**src/rtl/ppa_sub_pipe.sv**
```systemverilog
`default_nettype none
// ============================================================================
// Module      : ppa_sub_pipe
// Description : Three-stage pipelined Kogge-Stone subtractor (a + ~b + 1)
//               with valid/ready handshakes on both sides.
// Revision    : 1.0
// ============================================================================
module ppa_sub_pipe #(
    parameter int N = 16
) (
    input  logic         clk,
    input  logic         rst,
    input  logic         in_valid,
    output logic         in_ready,
    input  logic [N-1:0] a,
    input  logic [N-1:0] b,
    output logic         out_valid,
    input  logic         out_ready,
    output logic [N-1:0] diff,
    output logic         borrow
);

    localparam int c_lvls    = $clog2(N);
    localparam int c_s2_lvls = (c_lvls + 1) / 2;
    localparam int c_s3_lvls = c_lvls - c_s2_lvls;

    logic r_v1, r_v2, r_v3;
    logic w_en1, w_en2, w_en3;

    assign w_en3     = !r_v3 || out_ready;
    assign w_en2     = !r_v2 || w_en3;
    assign w_en1     = !r_v1 || w_en2;
    assign in_ready  = w_en1;
    assign out_valid = r_v3;

    always_ff @(posedge clk) begin
        if (rst) begin
            r_v1 <= 1'b0;
            r_v2 <= 1'b0;
            r_v3 <= 1'b0;
        end else begin
            if (w_en1) r_v1 <= in_valid;
            if (w_en2) r_v2 <= r_v1;
            if (w_en3) r_v3 <= r_v2;
        end
    end

    // Stage 1: per-bit propagate/generate with the carry-in of 1 folded into bit 0.
    logic [N-1:0] w_p0, w_g0;
    logic [N-1:0] r_p1, r_g1;

    assign w_p0 = a ^ ~b;
    assign w_g0 = a & ~b;

    always_ff @(posedge clk) begin
        if (w_en1 && in_valid) begin
            r_p1 <= w_p0;
            r_g1 <= {w_g0[N-1:1], w_g0[0] | w_p0[0]};
        end
    end

    // Stage 2: lower prefix levels.
    logic [N-1:0] w_g2 [0:c_s2_lvls];
    logic [N-1:0] w_p2 [0:c_s2_lvls];

    assign w_g2[0] = r_g1;
    assign w_p2[0] = r_p1;

    for (genvar k = 0; k < c_s2_lvls; k++) begin : g_s2_lvl
        localparam int c_d = 1 << k;
        for (genvar i = 0; i < N; i++) begin : g_bit
            if (i >= c_d) begin : g_cell
                assign w_g2[k+1][i] = w_g2[k][i] | (w_g2[k][i-c_d] & w_p2[k][i]);
                assign w_p2[k+1][i] = w_p2[k][i] & w_p2[k][i-c_d];
            end else begin : g_pass
                assign w_g2[k+1][i] = w_g2[k][i];
                assign w_p2[k+1][i] = w_p2[k][i];
            end
        end
    end

    logic [N-1:0] r_g2, r_p2, r_pb2;

    always_ff @(posedge clk) begin
        if (w_en2 && r_v1) begin
            r_g2  <= w_g2[c_s2_lvls];
            r_p2  <= w_p2[c_s2_lvls];
            r_pb2 <= r_p1;
        end
    end

    // Stage 3: remaining prefix levels; the last level needs no group propagate.
    logic [N-1:0] w_g3 [0:c_s3_lvls];
    logic [N-1:0] w_p3 [0:c_s3_lvls-1];

    assign w_g3[0] = r_g2;
    assign w_p3[0] = r_p2;

    for (genvar j = 0; j < c_s3_lvls; j++) begin : g_s3_lvl
        localparam int c_d = 1 << (c_s2_lvls + j);
        for (genvar i = 0; i < N; i++) begin : g_bit
            if (i >= c_d) begin : g_cell
                assign w_g3[j+1][i] = w_g3[j][i] | (w_g3[j][i-c_d] & w_p3[j][i]);
                if (j + 1 < c_s3_lvls) begin : g_p
                    assign w_p3[j+1][i] = w_p3[j][i] & w_p3[j][i-c_d];
                end
            end else begin : g_pass
                assign w_g3[j+1][i] = w_g3[j][i];
                if (j + 1 < c_s3_lvls) begin : g_p
                    assign w_p3[j+1][i] = w_p3[j][i];
                end
            end
        end
    end

    logic [N-1:0] w_diff;
    logic         w_borrow;
    logic [N-1:0] r_diff;
    logic         r_borrow;

    assign w_diff   = {r_pb2[N-1:1] ^ w_g3[c_s3_lvls][N-2:0], ~r_pb2[0]};
    assign w_borrow = ~w_g3[c_s3_lvls][N-1];

    always_ff @(posedge clk) begin
        if (rst) begin
            r_diff   <= '0;
            r_borrow <= 1'b0;
        end else if (w_en3 && r_v2) begin
            r_diff   <= w_diff;
            r_borrow <= w_borrow;
        end
    end

    assign diff   = r_diff;
    assign borrow = r_borrow;

endmodule
`default_nettype wire

```
**config.mk**
```make
export PLATFORM = asap7
export DESIGN_NAME = ppa_sub_pipe
export DESIGN_NICKNAME = d
export VERILOG_FILES = /design/src/rtl/ppa_sub_pipe.sv
export SDC_FILE = /design/constraint.sdc
export NUM_CORES = 1
export LEC_CHECK = 0
export BUFFER_PORTS_ARGS = -buffer_cell BUFx3_ASAP7_75t_R
export CAP_MARGIN = 20
export CORE_ASPECT_RATIO = 0.5
export CORE_MARGIN = 1.5
export CORE_UTILIZATION = 60
export CORNER = BC
export CTS_CLUSTER_DIAMETER = 40
export CTS_CLUSTER_SIZE = 30
export DETAILED_ROUTE_END_ITERATION = 16
export GPL_ROUTABILITY_DRIVEN = 0
export PLACE_DENSITY = 0.83
export SLEW_MARGIN = 10
export SYNTH_ARGS = -nofsm -noshare
export SYNTH_HDL_FRONTEND = slang
export SYNTH_SLANG_ARGS = --single-unit
```
**constraint.sdc**
```tcl
# times in ps, capacitances in fF
create_clock -name clk -period 500 [get_ports clk]
set_clock_uncertainty 5 [all_clocks]
set_input_delay 50 -clock clk [delete_from_list [all_inputs] [get_ports clk]]
set_output_delay 50 -clock clk [all_outputs]
set_load 2 [all_outputs]
```
**asap7_excerpts/config.mk**
```make
# Some lines of asap7/config.mk
# The design's config.mk overrides what is set with ?=.
export DONT_USE_CELLS          = *x1p*_ASAP7* *xp*_ASAP7*
export DONT_USE_CELLS          += SDF* ICG*
export PLACE_DENSITY ?= 0.60
export MIN_ROUTING_LAYER       ?= M2
export MIN_CLK_ROUTING_LAYER   ?= M4
export MAX_ROUTING_LAYER       ?= M7
```
**asap7_excerpts/tech.lef**
```lef
# Some lines of asap7/lef/asap7_tech_1x_201209.lef
LAYER M2
  TYPE ROUTING ;
  DIRECTION HORIZONTAL ;
  WIDTH 0.018 ;
  PITCH 0.045 0.036 ;
END M2
LAYER M3
  TYPE ROUTING ;
  DIRECTION VERTICAL ;
  PITCH 0.036 ;
  WIDTH 0.018 ;
END M3
LAYER M4
  TYPE ROUTING ;
  DIRECTION HORIZONTAL ;
  PITCH 0.048 ;
  WIDTH 0.024 ;
END M4
LAYER M5
  TYPE ROUTING ;
  DIRECTION VERTICAL ;
  PITCH 0.048 ;
  WIDTH 0.024 ;
END M5
LAYER M6
  TYPE ROUTING ;
  DIRECTION HORIZONTAL ;
  PITCH 0.064 ;
  WIDTH 0.032 ;
END M6
LAYER M7
  TYPE ROUTING ;
  DIRECTION VERTICAL ;
  PITCH 0.064 ;
  WIDTH 0.032 ;
  TYPE ROUTING ;
  DIRECTION VERTICAL ;
END M7
# Some lines of asap7/lef/asap7sc7p5t_28_R_1x_220121a.lef
SITE asap7sc7p5t
  CLASS CORE ;
  SIZE 0.054 BY 0.270 ;
END asap7sc7p5t
```
**asap7_excerpts/setRC.tcl**
```tcl
# Some lines of asap7/setRC.tcl
# kohm/um and fF/um, for estimates until the routed wires are extracted.
set_layer_rc -layer M2 -resistance 4.62311E-02 -capacitance 1.84542E-01
set_layer_rc -layer M3 -resistance 3.63251E-02 -capacitance 1.53955E-01
set_layer_rc -layer M4 -resistance 2.03083E-02 -capacitance 1.89434E-01
set_layer_rc -layer M5 -resistance 1.93005E-02 -capacitance 1.71593E-01
set_layer_rc -layer M6 -resistance 1.18619E-02 -capacitance 1.76146E-01
set_layer_rc -layer M7 -resistance 1.25311E-02 -capacitance 1.47030E-01
set_wire_rc -signal -resistance 3.23151E-02 -capacitance 1.73323E-01
set_wire_rc -clock -resistance 5.13971E-02 -capacitance 1.44549E-01
```
**asap7_excerpts/cells.lib**
```liberty
/* Parts of the Liberty data used for synthesis and timing (excerpt, values as in the source). It
   holds, for a selection of cell families, the type with the most total area after synthesis (run
   1). It also covers part of the worst setup path after synthesis (run 1). Delay tables are given
   for some arcs of that path, cut to the rows and columns near its slews and loads. Of an arc's
   conditions, only those that set its delay on the path are kept. Units and nominal conditions, the
   same in each file, are given once. Other cells, attributes and tables are omitted. */
/* asap7/lib/NLDM/asap7sc7p5t_AO_RVT_FF_nldm_211120.lib.gz */
library (asap7sc7p5t_AO_RVT_FF_nldm_211120) {
  delay_model : table_lookup;
  capacitive_load_unit (1,ff);
  leakage_power_unit : "1pW";
  time_unit : "1ps";
  voltage_unit : "1V";
  input_threshold_pct_fall : 50;
  input_threshold_pct_rise : 50;
  nom_temperature : 0;
  nom_voltage : 0.77;
  output_threshold_pct_fall : 50;
  output_threshold_pct_rise : 50;
  slew_lower_threshold_pct_fall : 10;
  slew_lower_threshold_pct_rise : 10;
  slew_upper_threshold_pct_fall : 90;
  slew_upper_threshold_pct_rise : 90;
  operating_conditions (PVT_0P77V_0C) {
    process : 1;
    temperature : 0;
    voltage : 0.77;
  }
  cell (AOI21x1_ASAP7_75t_R) {
    area : 0.11664;
    leakage_power () {
      value : 80.7926;
    }
    pin (Y) {
      direction : output;
      function : "(!A1 * !B) + (!A2 * !B)";
    }
    pin (A1) {
      direction : input;
      capacitance : 1.23979;
    }
    pin (A2) {
      direction : input;
      capacitance : 1.08977;
    }
    pin (B) {
      direction : input;
      capacitance : 1.24162;
    }
  }
}
/* asap7/lib/NLDM/asap7sc7p5t_INVBUF_RVT_FF_nldm_220122.lib.gz */
library (asap7sc7p5t_INVBUF_RVT_FF_nldm_211120) {
  lu_table_template (delay_template_7x7_x1) {
    variable_1 : input_net_transition;
    variable_2 : total_output_net_capacitance;
  }
  cell (BUFx3_ASAP7_75t_R) {
    area : 0.08748;
    pin (Y) {
      direction : output;
      function : "A";
      timing () {
        related_pin : "A";
        timing_sense : positive_unate;
        timing_type : combinational;
        cell_fall (delay_template_7x7_x1) {
          index_1 ("10, 20");
          index_2 ("5.76, 11.52, 23.04");
          values ( \
            "18.1104, 22.91, 31.9999", \
            "21.196, 26.0084, 35.091" \
          );
        }
      }
    }
    pin (A) {
      direction : input;
      capacitance : 0.693513;
    }
  }
  cell (BUFx6f_ASAP7_75t_R) {
    area : 0.1458;
    pin (Y) {
      direction : output;
      function : "A";
      timing () {
        related_pin : "A";
        timing_sense : positive_unate;
        timing_type : combinational;
        cell_rise (delay_template_7x7_x1) {
          index_1 ("5, 10, 20");
          index_2 ("5.76, 11.52, 23.04");
          values ( \
            "12.8783, 15.8158, 21.211", \
            "14.4453, 17.3573, 22.7503", \
            "17.0001, 19.9247, 25.3504" \
          );
        }
      }
    }
    pin (A) {
      direction : input;
      capacitance : 1.33316;
    }
  }
}
/* asap7/lib/NLDM/asap7sc7p5t_OA_RVT_FF_nldm_211120.lib.gz */
library (asap7sc7p5t_OA_RVT_FF_nldm_211120) {
  lu_table_template (delay_template_7x7_x1) {
    variable_1 : input_net_transition;
    variable_2 : total_output_net_capacitance;
  }
  cell (OA21x2_ASAP7_75t_R) {
    area : 0.10206;
    leakage_power () {
      value : 118.393;
    }
    pin (Y) {
      direction : output;
      function : "(A1 * B) + (A2 * B)";
    }
    pin (A1) {
      direction : input;
      capacitance : 0.618357;
    }
    pin (A2) {
      direction : input;
      capacitance : 0.64849;
    }
    pin (B) {
      direction : input;
      capacitance : 0.636321;
    }
  }
  cell (OAI21x1_ASAP7_75t_R) {
    area : 0.11664;
    pin (Y) {
      direction : output;
      function : "(!A1 * !A2) + (!B)";
      timing () {
        related_pin : "B";
        timing_sense : negative_unate;
        timing_type : combinational;
        when : "(!A1 * A2)";
        cell_rise (delay_template_7x7_x1) {
          index_1 ("10, 20, 40");
          index_2 ("0.72, 1.44");
          values ( \
            "5.77036, 7.0775", \
            "7.50921, 9.28714", \
            "9.86958, 12.2873" \
          );
        }
      }
    }
    pin (A1) {
      direction : input;
      capacitance : 1.23921;
    }
    pin (A2) {
      direction : input;
      capacitance : 1.07892;
    }
    pin (B) {
      direction : input;
      capacitance : 1.37889;
    }
  }
}
/* asap7/lib/NLDM/asap7sc7p5t_SIMPLE_RVT_FF_nldm_211120.lib.gz */
library (asap7sc7p5t_SIMPLE_RVT_FF_nldm_250407) {
  lu_table_template (delay_template_7x7) {
    variable_1 : input_net_transition;
    variable_2 : total_output_net_capacitance;
  }
  cell (NOR3x1_ASAP7_75t_R) {
    area : 0.16038;
    pin (Y) {
      direction : output;
      function : "(!A * !B * !C)";
      timing () {
        related_pin : "B";
        timing_sense : negative_unate;
        timing_type : combinational;
        cell_fall (delay_template_7x7) {
          index_1 ("10, 20");
          index_2 ("0.72, 1.44, 2.88");
          values ( \
            "9.85096, 11.6699, 15.1826", \
            "12.4117, 14.5672, 18.2707" \
          );
        }
      }
    }
    pin (A) {
      direction : input;
      capacitance : 1.43523;
    }
    pin (B) {
      direction : input;
      capacitance : 1.39649;
    }
    pin (C) {
      direction : input;
      capacitance : 1.3572;
    }
  }
  cell (OR2x2_ASAP7_75t_R) {
    area : 0.08748;
    pin (Y) {
      direction : output;
      function : "(A) + (B)";
      timing () {
        related_pin : "B";
        timing_sense : positive_unate;
        timing_type : combinational;
        cell_fall (delay_template_7x7) {
          index_1 ("10, 20");
          index_2 ("2.88, 5.76");
          values ( \
            "20.1673, 24.2669", \
            "23.1828, 27.2918" \
          );
        }
      }
    }
    pin (A) {
      direction : input;
      capacitance : 0.574119;
    }
    pin (B) {
      direction : input;
      capacitance : 0.572042;
    }
  }
  cell (OR5x1_ASAP7_75t_R) {
    area : 0.11664;
    pin (Y) {
      direction : output;
      function : "(A) + (B) + (C) + (D) + (E)";
      timing () {
        related_pin : "E";
        timing_sense : positive_unate;
        timing_type : combinational;
        cell_fall (delay_template_7x7) {
          index_1 ("10, 20, 40");
          index_2 ("0.72, 1.44, 2.88");
          values ( \
            "32.3439, 35.5111, 40.6736", \
            "33.7983, 36.968, 42.1233", \
            "36.176, 39.3605, 44.5211" \
          );
        }
      }
    }
    pin (A) {
      direction : input;
      capacitance : 0.56734;
    }
    pin (B) {
      direction : input;
      capacitance : 0.522478;
    }
    pin (C) {
      direction : input;
      capacitance : 0.520474;
    }
    pin (D) {
      direction : input;
      capacitance : 0.52088;
    }
    pin (E) {
      direction : input;
      capacitance : 0.561649;
    }
  }
}
/* asap7/lib/NLDM/asap7sc7p5t_SEQ_RVT_FF_nldm_220123.lib */
library (asap7sc7p5t_SEQ_RVT_FF_nldm_220123) {
  lu_table_template (delay_template_7x7) {
    variable_1 : input_net_transition;
    variable_2 : total_output_net_capacitance;
  }
  cell (DFFHQNx1_ASAP7_75t_R) {
    area : 0.2916;
    leakage_power () {
      value : 150.698;
    }
    pin (QN) {
      direction : output;
      function : "IQN";
      timing () {
        related_pin : "CLK";
        timing_sense : non_unate;
        timing_type : rising_edge;
        cell_rise (delay_template_7x7) {
          index_1 ("5, 10, 20");
          index_2 ("0.72, 1.44");
          values ( \
            "33.7549, 37.0862", \
            "35.3278, 38.6193", \
            "37.8917, 41.225" \
          );
        }
      }
    }
    pin (CLK) {
      direction : input;
      capacitance : 0.52201;
    }
    pin (D) {
      direction : input;
      capacitance : 0.62135;
    }
    ff (IQN,IQNN) {
      clocked_on : "CLK";
      next_state : "!D";
    }
  }
}
```
The excerpt's cells in the synthesized netlist (run 1)
cells by type
  library cell      number  total area (µm²)
  DFFHQNx1          96      27.994
  OA21x2            59      6.022
  AOI21x1           34      3.966
  OAI21x1           27      3.149
  OR5x1             12      1.400
  BUFx6f            4       0.583
  BUFx3             6       0.525
  OR2x2             6       0.525
  NOR3x1            1       0.160
  other types (17)  191     17.788
  total             436     62.111

Cell delays on the worst setup path before layout (run 1)
OpenSTA, ideal clock, no wires.

launch
  path type = reg2reg
  launch clock arrival = 0.0 ps

arc by arc
  library cell  arc        transitions   slew at the input (ps)  load (fF)  cell delay (ps)  arrival at the output (ps)
  DFFHQNx1      CLK to QN  rise to rise  0.0                     1.33       35.1             35.1
  BUFx6f        A to Y     rise to rise  16.7                    7.52       17.0             52.1
  NOR3x1        B to Y     rise to fall  11.1                    2.32       14.2             66.2
  OR2x2         B to Y     fall to fall  19.6                    4.63       25.5             91.8
  BUFx3         A to Y     fall to fall  16.0                    6.56       20.6             112.4
  OR5x1         E to Y     fall to fall  14.2                    1.38       35.9             148.3
  OAI21x1       B to Y     fall to rise  15.3                    0.62       6.5              154.8

end of the path
  arrival = 154.8 ps
  data required time = 480.6 ps
  path slack = 325.8 ps

==> impl_metrics.py, run 1 <==
metrics = {
    "layout": {
        "regArea_um2": 28.0,
        "multi_input_area_um2": 29.7,
        "finalNetCount": 510,
        "fill_cells": 506,
        "syn_to_final_growth_pct": 8.33,
        "drive_above_1_share": 0.413,
        "diodes": 0,
    },
    "clocking": {
        "insertion_delay_ps": 48,
        "cts_resized": 0,
        "cts_tree": "done",
        "cts_inserted_buffers": 9,
        "clock-sinks": 96,
        "clk_pin_slew_ps": 19,
        "cts_buffer_depth": 2,
        "ctsRootBufferMaster": "BUFx4",
        "cts.htree.levels": 3,
    },
    "timing": {
        "finalSetupTns_ps": 0,
        "fmax_mhz": 3950,
        "hold_viol": 0,
        "tightest_slew_ps": 169,
        "slew_viol_final": 0,
        "worst_slack_ps": 247,
        "slew_headroom": 0.472,
        "finalSetupViolations": 0,
        "rsz0062_at_grt": "no",
        "finalWorstPathRequiredPeriod_ps": 253,
        "period_share": 0.506,
    },
    "power": {
        "powerDensity_nw_per_um2": 10300,
        "power_frac_comb": 0.215,
        "peakVddDrop_uv": 2600,
        "swShare": 0.267,
        "power.share.sequential": 0.554,
        "switchingPower_uw": 186,
        "leakagePower_uw": 0.0429,
        "p_int_uw": 510,
        "power.share.clock": 0.232,
    },
    "routing": {
        "route.vias.total": 3775,
        "m4_length_um": 102,
        "top_layer_used": "M5",
        "wl_per_cell_um": 1.89,
        "ant_nets": 0,
        "drcViolationCount": 0,
        "wl_m3_um": 397,
        "wl_m2_um": 468,
        "drt_iter0_markers": 67,
        "vias_per_cell": 7.16,
        "firstDrtPassIters": 4,
        "routed_wl_um": 998,
    },
    "synthesis": {
        "synthCells": 436,
        "synth_nets": 472,
        "ys_types": 26,
        "netlist_top_cells_area": "DFFHQNx1 (45%), OA21x2 (9.7%), AOI21x1 (6.4%)",
        "synth_top_area_frac": 0.451,
        "yosys-top-cells-count": "DFFHQNx1 (96), OA21x2 (59), INVx1 (38)",
        "synth_area_um2": 62.1,
        "synth_warnings": 1,
        "async_flop_share": 0,
        "synth_seq_cells": 96,
        "yosysMostFrequentCell": "DFFHQNx1",
        "ys_seq_area_frac": 0.451,
        "synth_top_cell_by_area": "DFFHQNx1",
        "syn_avg_cell_area_um2": 0.142,
        "synth_top_flop_cell": "DFFHQNx1",
    },
    "worst_setup_path": {
        "r2r-start": "r_v2$_SDFFE_PP0P_",
        "critPathMaxFanout": 30,
        "reg2reg_depth": 5,
        "crit_arrival_ps": 283,
        "cp.required_ps": 530,
        "cp-start-kind": "flip-flop",
        "end_kind": "flip-flop",
        "worstSetupPathType": "flip-flop to flip-flop",
        "worstSetupStartpoint": "r_v2$_SDFFE_PP0P_",
    },
    "global_route": {
        "grt_max_degree": 45,
        "grt_pass1_wl_um": 1630,
        "grt_pass1_vias": 3398,
        "gr-total-overflow": 0,
        "grt_usage": 0.0709,
    },
    "status": {
        "status": "finished clean",
    },
    "min_path": {
        "hold_path_class": "input pin to flip-flop",
        "hold_start": "b[12]",
        "hold_depth": 3,
    },
    "floorplanning": {
        "die_area_um2": 177,
        "die_x_um": 17.4,
        "die_h_um": 10.2,
        "placementRows": 26,
        "initial_utilization": 0.616,
        "io_pins": 55,
        "coreArea_um2": 101,
    },
    "placement": {
        "hpwl_um": 774,
        "port-buffer-count": 54,
        "pre_cts_slack_ps": 251,
    },
    "run": {
        "maxCapViolations": 0,
    },
}
registers in the layout, summed over array words and instances, names as in the netlist:
| register | flops |
|---|---|
| diff | 16 |
| r_g1 | 16 |
| r_g2 | 16 |
| r_p1 | 16 |
| r_pb2 | 15 |
| r_p2 | 13 |
| borrow | 1 |
| out_valid | 1 |
| r_v1 | 1 |
| r_v2 | 1 |
logic make-up after synthesis:
family,count (synthesis),synth area share
buffers and inverters,67,0.0707
XOR/XNOR,31,0.0800
flip-flops,96,0.451
AND/OR/NAND/NOR,107,0.160
AO/OA/AOI/OAI,135,0.239
cells in the final DEF, fill, tap and decap left out, types with 2 or more instances in the layout:
master    count
DFFHQNx1     96
OA21x2       59
BUFx3        55
INVx1        38
AOI21x1      34
OR3x1        30
OAI21x1      27
XNOR2x2      20
NAND2x1      18
AND2x2       18
AND3x1       13
OR5x1        12
OA211x2      12
XOR2x2       11
BUFx4         9
OR2x2         6
NOR2x1        5
OR4x1         2
AO21x1        2
BUFx12        2
layer usage:
metal,up-vias,GRT usage
M5,0,0.0178
M6,0,0
M4,30,0.0333
M3,199,0.115
M2,1997,0.181
M1,1549,-
M7,-,0
path summary, 6_finish.rpt:
path                                           end  slack (ps)
worst max register to register  r_pb2[8]$_DFFE_PP_         247
worst min-delay path            r_g1[12]$_DFFE_PP_          11
worst min register to register   r_p2[5]$_DFFE_PP_          30
worst max-delay path            r_pb2[8]$_DFFE_PP_         247
critical path, stage by stage, from the launching register on:
cell and delay, ps:
DFFHQNx1 60, NOR3x1 21, NOR2x1 71, BUFx3 46
AND2x2 20, AOI21x1 9
through the flow:
step,cells,hold WS [ps],total power [µW],area [µm²],util
floorplan,436,28.3,520,62.1,-
finish,527,10.5,696,67.3,0.667
global route,527,7.24,713,67.3,0.667
global placement,514,29.2,542,65.7,0.652
CTS,527,10.1,697,67.3,0.667
detailed placement,514,29.6,545,65.7,0.652
power groups by stage:
stage	clock network, µW	logic [µW]	registers (µW)
3_5_place_dp	0	149	395
6_report	161	149	385
2_1_floorplan	0	139	381
4_1_cts	162	150	385
3_3_place_gp	0	147	395
5_1_grt	170	155	388
timing repair:
item,4_1_cts,5_1_grt
hold buffers,1,0
hold endpoints to repair,1,0
setup buffers,0,0
area by class of cell:
type | count | share of cell area
multi-input combinational | 273 | 0.442
sequential | 96 | 0.416
timing repair buffer | 56 | 0.0726
inverter | 38 | 0.0247
tap | 52 | 0.0225
clock buffer | 12 | 0.0223
Note: power is estimated with default switching activity, not from simulation.
==> run 2, diff against run 1 <==
- CORE_UTILIZATION: 60 -> 53
- PLACE_DENSITY: 0.83 -> 0.78
- clock period: 500 -> 223 ps (I/O delays scaled with it)
==> run 2 against run 1 <==
Compared with the run above: non-clock buffer count grew 91; setup slack lost 230 ps; via count grew 11%; final area grew 11%; register-to-register slack lost 230 ps; first-iteration DRC count grew 3.0%; die area grew 10%; sequential power grew 120%; hold slack lost 4.0 ps; critical path depth grew 2; largest cell class unchanged.
==> impl_metrics.py, run 2 (same netlist as run 1, synthesis figures left out) <==
metrics = {
    "status": {
        "status": "finished clean",
    },
    "clocking": {
        "cts_tree": "done",
        "clk_pin_slew_ps": 20,
        "ctsRootBufferMaster": "BUFx4",
        "hold_buffers": 83,
        "insertion_delay_ps": 49,
        "cts_resized": 0,
        "cts_buffer_depth": 2,
        "cts_inserted_buffers": 9,
        "postCtsSetupBuffers": 0,
        "cts.htree.levels": 3,
        "clock-sinks": 96,
    },
    "layout": {
        "drive_above_1_share": 0.511,
        "diodes": 0,
        "syn_to_final_growth_pct": 20.2,
        "finalNonFillerCells": 624,
        "layout_commonest_cell": "DFFHQNx1",
        "finalNetCount": 601,
        "final_cell_mix": "DFFHQNx1 (96), BUFx2 (83), BUFx3 (63), OA21x2 (59), INVx1 (38)",
        "fill_cells": 555,
    },
    "global_route": {
        "grt_usage": 0.0709,
        "grt_pass1_wl_um": 1810,
        "gr-total-overflow": 0,
        "grt_max_degree": 36,
        "grt_pass1_vias": 3767,
    },
    "routing": {
        "wl_per_cell_um": 1.75,
        "route.vias.total": 4196,
        "vias_per_cell": 6.72,
        "drcViolationCount": 0,
        "routed_wl_um": 1090,
        "ant_nets": 0,
        "firstDrtPassIters": 3,
        "drt_iter0_markers": 69,
    },
    "power": {
        "leakagePower_uw": 0.0483,
        "powerDensity_nw_per_um2": 22100,
        "peakVddDrop_uv": 5850,
        "total_power_uw": 1650,
    },
    "worst_setup_path": {
        "reg2reg_depth": 7,
        "critPathMaxFanout": 35,
        "r2r_setup_slack_ps": 14,
        "end_kind": "flip-flop",
        "crit_arrival_ps": 249,
        "cp-start-kind": "flip-flop",
        "r2r-start": "out_valid$_SDFFE_PP0P_",
        "timing.rr.end": "r_g1[10]$_DFFE_PP_",
        "cp.required_ps": 263,
        "worstSetupPathType": "flip-flop to flip-flop",
    },
    "floorplanning": {
        "die_h_um": 10.7,
        "initial_utilization": 0.558,
        "placementRows": 27,
        "io_pins": 55,
        "die_x_um": 18.3,
        "die_area_um2": 195,
        "coreArea_um2": 111,
    },
    "min_path": {
        "hold_start": "rst",
        "hold_path_class": "input pin to flip-flop",
        "hold_depth": 5,
        "whs_endpoint": "r_v1$_SDFFE_PP0P_",
    },
    "timing": {
        "slew_viol_final": 0,
        "slew_headroom": 0.717,
        "tightest_slew_ps": 90.4,
        "finalSetupViolations": 0,
        "period_share": 0.935,
        "worst_slack_ps": 14.5,
        "hold_slack_ps": 6.56,
        "rsz0062_at_grt": "no",
        "finalWorstPathRequiredPeriod_ps": 209,
        "fmax_mhz": 4800,
        "hold_viol": 0,
        "finalSetupTns_ps": 0,
    },
    "run": {
        "maxCapViolations": 0,
    },
    "placement": {
        "dpl.cell_count": 525,
        "hpwl_um": 805,
        "pre_cts_slack_ps": 36.8,
        "port-buffer-count": 54,
    },
}
-- run 2: cell count changes in the layout (fill, tap and decap cells not counted), sizes merged --
cell  previous run  this run
BUF             68       163
-- run 2: cell type report --
type	instances	area (µm²)	share of cell area
inverter	38	1.66	0.0223
multi-input combinational	273	29.7	0.398
clock buffer	16	1.97	0.0264
tap	54	1.57	0.0211
timing repair buffer	147	11.7	0.157
sequential	96	28.0	0.375
-- run 2: per-layer routing --
layer	track usage	routed length, µm
M2	0.185	534
M3	0.114	431
M4	0.0267	91
M5	0.0209	34
M6	0	0
M7	0	0
-- run 2: per-stage QoR --
step / area, µm² / utilization
3_5_place_dp: 66.6 / 0.598
5_1_grt: 74.6 / 0.670
2_1_floorplan: 62.1 / -
6_report: 74.6 / 0.670
3_3_place_gp: 66.6 / 0.598
4_1_cts: 74.6 / 0.670
-- run 2: worst max-delay path by stage --
stage                                start                  to  slack [ps]  depth (start not counted)
finish              out_valid$_SDFFE_PP0P_  r_g1[10]$_DFFE_PP_          14                          7
global route        out_valid$_SDFFE_PP0P_  r_g1[10]$_DFFE_PP_          10                          7
CTS                 out_valid$_SDFFE_PP0P_  r_g1[10]$_DFFE_PP_          20                          7
floorplan                r_v2$_SDFFE_PP0P_   r_p2[5]$_DFFE_PP_          49                          6
global placement    out_valid$_SDFFE_PP0P_  r_p2[13]$_DFFE_PP_          41                          4
detailed placement  out_valid$_SDFFE_PP0P_  r_p2[15]$_DFFE_PP_          37                          4
-- run 2: power by group --
part	switching [µW]	total (µW)	internal, µW
Combinational	138	373	235
Sequential	93.9	861	767
Clock	208	419	210
Total	440	1650	1210
-- run 2: worst max-delay path: stages (launching register included) --
cell,delay (ps)
DFFHQNx1,50
OR4x1,43
NAND2x2,15
BUFx6f,19
OR3x1,20
BUFx2,14
OAI21x1,7
BUFx2,15
==> run 3, diff against run 2 <==
- BUFFER_PORTS_ARGS: -buffer_cell BUFx3_ASAP7_75t_R -> -buffer_cell BUFx2_ASAP7_75t_R
==> run 3 against run 2 <==
Compared with the run above: hold slack improved by 0.93 ps; largest cell class unchanged; final area fell by 1.2%; cell count did not move; first-iteration DRC count rose by 57%.
==> impl_metrics.py, run 3 (same netlist as run 1, synthesis figures left out) <==
metrics = {
    "status": {
        "status": "finished clean",
    },
    "placement": {
        "dpl.cell_count": 525,
        "place_area_um2": 66.0,
        "hpwl_um": 809,
        "port-buffer-count": 54,
    },
    "clocking": {
        "cts.htree.levels": 3,
        "cts_resized": 0,
        "hold_buffers": 79,
        "cts_buffer_depth": 2,
        "postCtsSetupBuffers": 0,
        "ctsRootBufferMaster": "BUFx4",
        "clock-sinks": 96,
        "cts_tree": "done",
        "clk_pin_slew_ps": 21,
        "insertion_delay_ps": 49,
        "cts_inserted_buffers": 9,
    },
    "layout": {
        "finalNonFillerCells": 624,
        "regArea_um2": 28.0,
        "final_cell_mix": "BUFx2 (138), DFFHQNx1 (96), OA21x2 (59), INVx1 (38), AOI21x1 (34)",
        "multi_input_area_um2": 29.7,
        "syn_to_final_growth_pct": 18.8,
        "layout_commonest_cell": "BUFx2",
        "diodes": 0,
        "fill_cells": 545,
        "final_cell_area_um2": 73.8,
        "finalNetCount": 601,
        "drive_above_1_share": 0.511,
    },
    "worst_setup_path": {
        "cp.required_ps": 267,
        "slowest_stage": "DFFHQNx1",
        "critPathMaxFanout": 14,
        "cpPeakStageDelay_ps": 51,
        "worstSetupPathType": "flip-flop to flip-flop",
        "cp-start-kind": "flip-flop",
        "end_kind": "flip-flop",
        "cpLargestDelayFamily": "simple AND/OR/NAND/NOR gates",
        "r2r-start": "out_valid$_SDFFE_PP0P_",
        "path_buf_inv": 3,
        "cp_cell_sequence": "OR4x1 > NAND2x2 > BUFx6f > OR3x1 > BUFx2 > OAI21x1 > BUFx2",
        "worstSetupStartpoint": "out_valid$_SDFFE_PP0P_",
        "r2r_setup_slack_ps": 17,
        "crit_arrival_ps": 251,
        "crit_top_cell": "BUFx2",
    },
    "routing": {
        "route.vias.total": 4201,
        "drt_iter0_markers": 108,
        "firstDrtPassIters": 3,
        "drcViolationCount": 0,
        "vias_per_cell": 6.73,
        "ant_nets": 0,
        "wl_per_cell_um": 1.79,
        "routed_wl_um": 1120,
    },
    "timing": {
        "finalSetupViolations": 0,
        "finalSetupTns_ps": 0,
        "hold_viol": 0,
        "period_share": 0.925,
        "fmax_mhz": 4850,
        "rsz0062_at_grt": "no",
        "finalWorstPathRequiredPeriod_ps": 206,
        "slew_viol_final": 0,
        "tightest_slew_ps": 87.5,
        "slew_headroom": 0.727,
    },
    "power": {
        "peakVddDrop_uv": 5830,
        "powerDensity_nw_per_um2": 21800,
        "leakagePower_uw": 0.0469,
    },
    "floorplanning": {
        "placementRows": 27,
        "io_pins": 55,
        "initial_utilization": 0.558,
        "die_area_um2": 195,
        "die_h_um": 10.7,
        "die_x_um": 18.3,
        "coreArea_um2": 111,
    },
    "global_route": {
        "grt_pass1_vias": 3982,
        "grt_usage": 0.0733,
        "grt_max_degree": 26,
        "grt_pass1_wl_um": 1870,
        "gr-total-overflow": 0,
    },
    "min_path": {
        "hold_start": "rst",
        "hold_path_class": "input pin to flip-flop",
    },
    "run": {
        "maxCapViolations": 0,
    },
}
-- run 3: changes by cell type in the layout (fill, tap and decap cells not counted), sizes merged --
cell / previous run / this run
BUF: 163 / 158
INV: 38 / 43
-- run 3: final timing paths --
path / endpoint / cells past startpoint
max reg2reg: r_g1[11]$_DFFE_PP_ / 7
min: r_v1$_SDFFE_PP0P_ / 5
min reg2reg: r_p2[5]$_DFFE_PP_ / 1
max: r_g1[11]$_DFFE_PP_ / 7
-- run 3: power breakdown --
part	switching, µW	total (µW)	internal [µW]
logic	139	367	229
clock network	233	383	150
registers	94.6	861	766
-- run 3: area by class of cell --
type / count / area share
multi-input combinational: 273 / 0.403
sequential: 96 / 0.380
timing repair buffer: 147 / 0.150
inverter: 38 / 0.0225
tap: 54 / 0.0213
clock buffer: 11 / 0.0166
clock inverter: 5 / 0.00652
-- run 3: per-layer routing --
metal  global-route usage  wire (µm)  vias to the layer above
M3                  0.124        458                      187
M7                      0          0                        -
M5                 0.0213         33                        0
M2                  0.186        526                     2249
M4                 0.0261         99                       30
M1                      -          -                     1735
M6                      0          0                        0
-- run 3: worst min-delay path: cells and delay by family --
family | cells | cell delay (ps)
buffers and inverters | 4 | 47
AO/OA/AOI/OAI | 1 | 5
-- run 3: stage by stage --
step / hold WS [ps] / utilization / total power, µW / setup WS [ps]
global placement: 25.7 / 0.592 / 1210 / 40.3
floorplan: 12.0 / - / 1170 / 48.8
finish: 7.49 / 0.662 / 1610 / 16.7
CTS: 0.158 / 0.659 / 1610 / 19.2
global route: 6.13 / 0.662 / 1650 / 8.95
detailed placement: 25.8 / 0.592 / 1220 / 37.4
